--- src/rtl/game_state_ctrl_pkg.sv ---
// ---------------------------------------------------------------------------
// game_state_ctrl_pkg
// Shared definitions for the game sequencer: the 2-bit game state encoding
// that the collision detector and renderers decode, and a single-digit BCD
// increment helper used by the score counter.
// ---------------------------------------------------------------------------
package game_state_ctrl_pkg;

    localparam int GAME_STATE_W = 2;

    typedef enum logic [GAME_STATE_W-1:0] {
        GAME_INIT  = 2'd0,
        GAME_START = 2'd1,
        GAME_END   = 2'd2,
        GAME_RESET = 2'd3
    } gameState_t;

    // One BCD digit +1, 9 wraps to 0 (carry handled by the caller).
    function automatic logic [3:0] bcdDigitInc(input logic [3:0] digit);
        return (digit == 4'd9) ? 4'd0 : digit + 4'd1;
    endfunction

endpackage

--- src/rtl/game_state_ctrl_bcd_counter.sv ---
// ---------------------------------------------------------------------------
// bcd_counter
// Saturating packed-BCD up-counter. Digit 0 lives in value[3:0]. Once every
// digit reads 9 further increments are ignored instead of wrapping to zero.
// Ports:
//   clk    in  1           system clock
//   rst    in  1           asynchronous active-high reset, clears value
//   clr    in  1           synchronous clear, wins over inc
//   inc    in  1           add one (BCD ripple carry)
//   value  out 4*DIGITS    registered packed BCD count
// ---------------------------------------------------------------------------
module bcd_counter
    import game_state_ctrl_pkg::*;
#(
    parameter int DIGITS = 4
) (
    input  logic                clk,
    input  logic                rst,
    input  logic                clr,
    input  logic                inc,
    output logic [4*DIGITS-1:0] value
);

    logic [DIGITS-1:0]   digitIsNine;
    logic [DIGITS-1:0]   carry;      // carry[gi] = "digit gi must step"
    logic [4*DIGITS-1:0] valueNext;
    logic                allNines;

    generate
        for (genvar gi = 0; gi < DIGITS; gi++) begin : gDigit
            assign digitIsNine[gi]       = (value[4*gi +: 4] == 4'd9);
            assign valueNext[4*gi +: 4]  = carry[gi] ? bcdDigitInc(value[4*gi +: 4])
                                                     : value[4*gi +: 4];
            if (gi < DIGITS-1) begin : gCarry
                assign carry[gi+1] = carry[gi] & digitIsNine[gi];
            end
        end
    endgenerate

    // Suppressing the first carry at all-9s is what makes the count saturate.
    assign allNines = &digitIsNine;
    assign carry[0] = inc & ~allNines;

    always_ff @(posedge clk or posedge rst) begin
        if (rst) begin
            value <= '0;
        end else if (clr) begin
            value <= '0;
        end else begin
            value <= valueNext;
        end
    end

endmodule

--- src/rtl/game_state_ctrl.sv ---
// ---------------------------------------------------------------------------
// game_state_ctrl
// Top-level game sequencer. Walks INIT -> START -> END -> RESET -> START,
// scores one point every FRAMES_PER_POINT frames while playing, tracks the
// best score since reset and flags a new record for one clock.
// Ports:
//   clk         in  1                system clock
//   rst         in  1                asynchronous active-high reset
//   frame_tick  in  1                one-clk pulse per video frame
//   start_btn   in  1                debounced button level (1 = pressed)
//   isColision  in  1                sticky collision flag
//   game_state  out 2                INIT=0, START=1, END=2, RESET=3
//   score       out 4*SCORE_DIGITS   packed BCD score
//   high_score  out 4*SCORE_DIGITS   packed BCD best score since rst
//   new_record  out 1                1-clk pulse when high_score updates
// ---------------------------------------------------------------------------
module game_state_ctrl
    import game_state_ctrl_pkg::*;
#(
    parameter int FRAMES_PER_POINT   = 6,
    parameter int END_LOCKOUT_FRAMES = 30,
    parameter int RESET_HOLD_FRAMES  = 2,
    parameter int SCORE_DIGITS       = 4
) (
    input  logic                      clk,
    input  logic                      rst,
    input  logic                      frame_tick,
    input  logic                      start_btn,
    input  logic                      isColision,
    output logic [GAME_STATE_W-1:0]   game_state,
    output logic [4*SCORE_DIGITS-1:0] score,
    output logic [4*SCORE_DIGITS-1:0] high_score,
    output logic                      new_record
);

    localparam int DIV_W  = $clog2(FRAMES_PER_POINT + 1);
    localparam int LOCK_W = $clog2(END_LOCKOUT_FRAMES + 1);
    localparam int HOLD_W = $clog2(RESET_HOLD_FRAMES + 1);

    gameState_t  state;
    logic        btnQ;
    logic [DIV_W-1:0]  divCnt;
    logic [LOCK_W-1:0] lockCnt;
    logic [HOLD_W-1:0] holdCnt;

    logic startPulse;
    logic pointTick;
    logic lockDone;
    logic holdDone;
    logic scoreClr;
    logic scoreInc;

    assign startPulse = start_btn & ~btnQ;
    assign pointTick  = frame_tick && (divCnt == DIV_W'(FRAMES_PER_POINT - 1));
    assign lockDone   = (lockCnt == LOCK_W'(END_LOCKOUT_FRAMES));
    // The tick that would bring the hold count to its limit is the one that leaves RESET.
    assign holdDone   = frame_tick && (holdCnt == HOLD_W'(RESET_HOLD_FRAMES - 1));

    // Score clears on every entry into START; a collision masks the wrapping tick.
    assign scoreClr = ((state == GAME_INIT) && startPulse) ||
                      ((state == GAME_RESET) && holdDone);
    assign scoreInc = (state == GAME_START) && !isColision && pointTick;

    bcd_counter #(
        .DIGITS (SCORE_DIGITS)
    ) u_score (
        .clk   (clk),
        .rst   (rst),
        .clr   (scoreClr),
        .inc   (scoreInc),
        .value (score)
    );

    assign game_state = state;

    always_ff @(posedge clk or posedge rst) begin
        if (rst) begin
            state      <= GAME_INIT;
            btnQ       <= 1'b0;
            divCnt     <= '0;
            lockCnt    <= '0;
            holdCnt    <= '0;
            high_score <= '0;
            new_record <= 1'b0;
        end else begin
            btnQ       <= start_btn;
            new_record <= 1'b0;
            case (state)
                GAME_INIT: begin
                    if (startPulse) begin
                        state   <= GAME_START;
                        divCnt  <= '0;
                        lockCnt <= '0;
                        holdCnt <= '0;
                    end
                end
                GAME_START: begin
                    if (isColision) begin
                        state   <= GAME_END;
                        divCnt  <= '0;
                        lockCnt <= '0;
                        holdCnt <= '0;
                        // Score is final on this edge; packed BCD compares like binary.
                        if (score > high_score) begin
                            high_score <= score;
                            new_record <= 1'b1;
                        end
                    end else if (frame_tick) begin
                        divCnt <= pointTick ? '0 : divCnt + 1'b1;
                    end
                end
                GAME_END: begin
                    // Presses during lockout are simply lost: only a fresh edge after it counts.
                    if (lockDone && startPulse) begin
                        state   <= GAME_RESET;
                        divCnt  <= '0;
                        lockCnt <= '0;
                        holdCnt <= '0;
                    end else if (frame_tick && !lockDone) begin
                        lockCnt <= lockCnt + 1'b1;
                    end
                end
                GAME_RESET: begin
                    if (holdDone) begin
                        state   <= GAME_START;
                        divCnt  <= '0;
                        lockCnt <= '0;
                        holdCnt <= '0;
                    end else if (frame_tick) begin
                        holdCnt <= holdCnt + 1'b1;
                    end
                end
                default: state <= GAME_INIT;
            endcase
        end
    end

endmodule

--- config.mk ---
export PLATFORM = asap7
export DESIGN_NAME = game_state_ctrl
export DESIGN_NICKNAME = d
export VERILOG_FILES = /design/src/rtl/game_state_ctrl_pkg.sv /design/src/rtl/game_state_ctrl_bcd_counter.sv /design/src/rtl/game_state_ctrl.sv
export SDC_FILE = /design/constraint.sdc
export NUM_CORES = 1
export LEC_CHECK = 0
export BUFFER_PORTS_ARGS = -buffer_cell BUFx4_ASAP7_75t_R
export CAP_MARGIN = 20
export CORE_MARGIN = 0.5
export CORE_UTILIZATION = 40
export CORNER = TC
export CTS_BUF_LIST = BUFx16f_ASAP7_75t_R
export CTS_CLUSTER_SIZE = 10
export DETAILED_ROUTE_END_ITERATION = 10
export SYNTH_ARGS = -nofsm -noshare
export SYNTH_HDL_FRONTEND = slang
export SYNTH_SLANG_ARGS = --single-unit
--- constraint.sdc ---
# times in ps, capacitances in fF
create_clock -name clk -period 390 [get_ports clk]
set_clock_uncertainty 15 [all_clocks]
set_input_delay 78 -clock clk [delete_from_list [all_inputs] [get_ports clk]]
set_output_delay 78 -clock clk [all_outputs]
set_load 2 [all_outputs]
==> results.md <==
- Nets@finish: between 300 and 400
- Max VDD drop: approximately 3400 µV
- Largest fanout on the critical path: 7
- Worst EP required: 400 ps
- Crit path from: u_score.value[5]
- Post-synth top area share: 0.423
- Die ar.: ~120 µm²
- Critical Path Sink: u_score.value[15]
- Post-Route WL: between 700 and 800 µm
- Root Driver: BUFx16f
- First-pass GRT wire length: 1330 µm
- Placeable Area: between 100 and 150 µm²
- Worst Path Arrival: roughly 370 ps
- CP Depth: 7
- Critical Path End Type: flop
- Critical-path cell list: INVx3, OR4x1, OR5x1, OR4x1, OR2x2, XNOR2x1, AND2x4
- Max Slew Vio Count: 0
- Antenna cells: 0
- TritonCTS Sinks: between 40 and 50
- HP Class: input pin to flop
- FF-to-FF path depth: 7
- Inst Count DP: 461
- Total grt overflow: 0
- Hold Vio Cnt, Final: 0
- Simple-gate portion of the synthesized area: 0.231
- Max-Cap Viols: 0
- Adder-cell area share of the yosys netlist: 0.00637
- Row Count: 37
- Area Overhead vs Synth: 24.9%
- Top FF cell, synth: DFFASRHQNx1
- Port bufs: 39
- Worst R2R Setup Slack: 29 ps
- Largest family of logic cells by synthesized area: simple AND/OR/NAND/NOR gates
- Synth Cell Area: about 41 µm²
- Register area share after synthesis: 0.423
- Post-Syn Instances: 298
- Via count: approximately 3000
- Share of cells above drive strength 1: 0.342
- Synth Warn #: 1
- Most frequent cell after synthesis: DFFASRHQNx1
- Post-DP HPWL: between 600 and 700 µm
- Largest stage delay on the critical path: between 80 and 90 ps
- Htree depth: 2
- Final Instance Area: 51.5 µm²
- Cts hold-fix bufs: 0
- Post-layout util: 0.510
- Vias in the first global route: around 2800
- Worst Hold Slack: approximately 33 ps
- CTS Buf Count: 5
- Switching pwr: roughly 0.00024 W
- Yosys reg bits: 46
- GRT Total Usage: 0.0833
- Largest net degree at the start of global routing: 47
- CTS tree: done
- FMAX: ~2800 MHz
- Comb pwr share: 0.476
- Reg2Reg Launch Point: u_score.value[5]
- Placed cell areas: between 40 and 50 µm²
- Post-synth top cells: DFFASRHQNx1 (46), INVx1 (41), OA21x2 (23), OR3x1 (23), AO21x1 (18)
- RSZ-0062 raised after global routing: false
- Synth cell types: 40
- Top delay family on crit path: simple AND/OR/NAND/NOR gates
- Setup tns final: 0 ps
- Skew-Pair Late Insertion Delay: ~42 ps
- Crit path max-delay cell type: DFFASRHQNx1
- Syn Area/Cell: 0.138 µm²
- Slew HR: 0.347
- Largest area contributor in the netlist: DFFASRHQNx1
- Clock Power Share: 0.223
- Drt pass-1 iters: 3
- CP dominant cell by count: OR4x1
- Final GP Congestion: between 0.5 and 0.6
- Drt wl/cell: around 1.7 µm
- Final setup fails: 0
- Reg-to-Reg End: u_score.value[15]
- Die Ht: 11.1 µm
- Pwr per Cell Area: 12600 nW/µm²
- Crit path time final: 361 ps
- Pint: approximately 0.00041 W
- I/O pin cnt: 40
- Final ANT Viol Nets: 0
- Post-cts resize count: 0
- Outcome: finished, final reports clean
- Initial Utilization: 0.408
- Vias/cell: roughly 6.5
- Worst-margin pin slew: ~210 ps
- Largest cells by area after synthesis: DFFASRHQNx1 (42%), OA21x2 (5.7%), OR3x1 (4.9%), INVx1 (4.4%), XOR2x2 (4.3%)
- Bufs and invs on worst path: 1
- Sw Ratio: 0.368
- Post-CTS Setup Repair Bufs: 0
- Period utilization: 0.925
- Static Leakage: about 42 nW
- Async S/R FF share, synth: 1.00
- CP Launch Type: flop
- DRC viols: 0
- Complex-gate fraction of the synthesized area: 0.196
- Clock buffer depth: 2
- Die span in x: 11.1 µm
- DRT iter0 DRCs: 98
- Final Non-Filler Cells: 469
- Setup CP Type: flop to flop
- Seq pwr share: 0.301
- Clock transition at path regs: 13 ps
- XOR/XNOR share of the synthesized area: 0.0669
[metrics by stage]
step	power, W	setup slack, ps
finish	0.000650	29.2
detailed placement	0.000509	21.3
global placement	0.000507	25.1
floorplan	0.000430	29.2
global route	0.000676	17.1
CTS	0.000655	27.9
[per-layer routing]
metal,global-route usage,up-vias,routed length (µm)
M7,0,-,0
M6,0,0,0
M5,0.0227,0,18
M4,0.0190,26,50
M3,0.156,145,389
M2,0.212,1718,340
M1,-,1168,-
[worst min-delay path by stage]
stage                    start          to  slack [ps]  cells past startpoint
floorplan           holdCnt[1]  holdCnt[1]          45                      1
global placement    holdCnt[1]  holdCnt[1]          49                      1
detailed placement  holdCnt[1]  holdCnt[1]          49                      1
CTS                  start_btn        btnQ          32                      1
global route         start_btn        btnQ          32                      1
finish               start_btn        btnQ          33                      1
[layout make-up]
| class | count | area, µm² |
|---|---|---|
| Inverter | 48 | 2.29 |
| Clock buffer | 5 | 1.60 |
| Timing Repair Buffer | 53 | 5.21 |
| Tie cell | 46 | 2.01 |
| Fill cell | 580 | 49.4 |
| Sequential cell | 46 | 17.4 |
| Tap cell | 74 | 2.16 |
| Multi-Input combinational cell | 194 | 20.6 |
| Clock inverter | 3 | 0.160 |
[power by group through the flow]
stage	Sequential [W]	Combinational (W)	Clock, W
5_1_grt	0.000199	0.000326	0.000151
4_1_cts	0.000196	0.000312	0.000147
6_report	0.000196	0.000310	0.000145
3_5_place_dp	0.000198	0.000311	0
2_1_floorplan	0.000196	0.000234	0
3_3_place_gp	0.000198	0.000310	0
[layout by cell type, fill, tap and decap left out, types with 2 or more instances in the layout]
master,instances
INVx3,3
AO221x1,3
INVx2,6
OR4x2,2
AND3x2,3
OR5x1,4
NOR2x1,10
OA21x2,23
XNOR2x2,4
BUFx16f,5
AO21x1,18
TIEHIx1,46
AOI22x1,5
NAND2x1,14
MAJx2,2
BUFx4,39
OR3x1,23
INVx1,41
BUFx3,14
OR4x1,11
AND4x1,3
OAI21x1,7
AND3x1,14
XOR2x2,11
OR2x2,4
OA211x2,3
AOI21x1,3
AND2x2,10
AO32x1,3
XNOR2x1,2
AO22x1,6
DFFASRHQNx1,46
[registers in the layout, summed over array words and instances (netlist names)]
| register | flops |
|---|---|
| lockCnt | 5 |
| divCnt | 3 |
| high_score | 16 |
| btnQ | 1 |
| u_score.value | 16 |
| new_record | 1 |
| holdCnt | 2 |
| game_state | 2 |
[kinds of logic (layout without fill, tap and decap cells)]
| family | after synthesis | count (layout) |
|---|---|---|
| buffers and inverters | 57 | 109 |
| AO/OA/AOI/OAI | 73 | 73 |
| XOR/XNOR | 17 | 17 |
| adder cells (fa/ha/maj) | 2 | 2 |
| flip-flops | 46 | 46 |
| AND/OR/NAND/NOR | 102 | 102 |
| other | 1 | 46 |
Note: power is estimated with default switching activity, not from simulation.
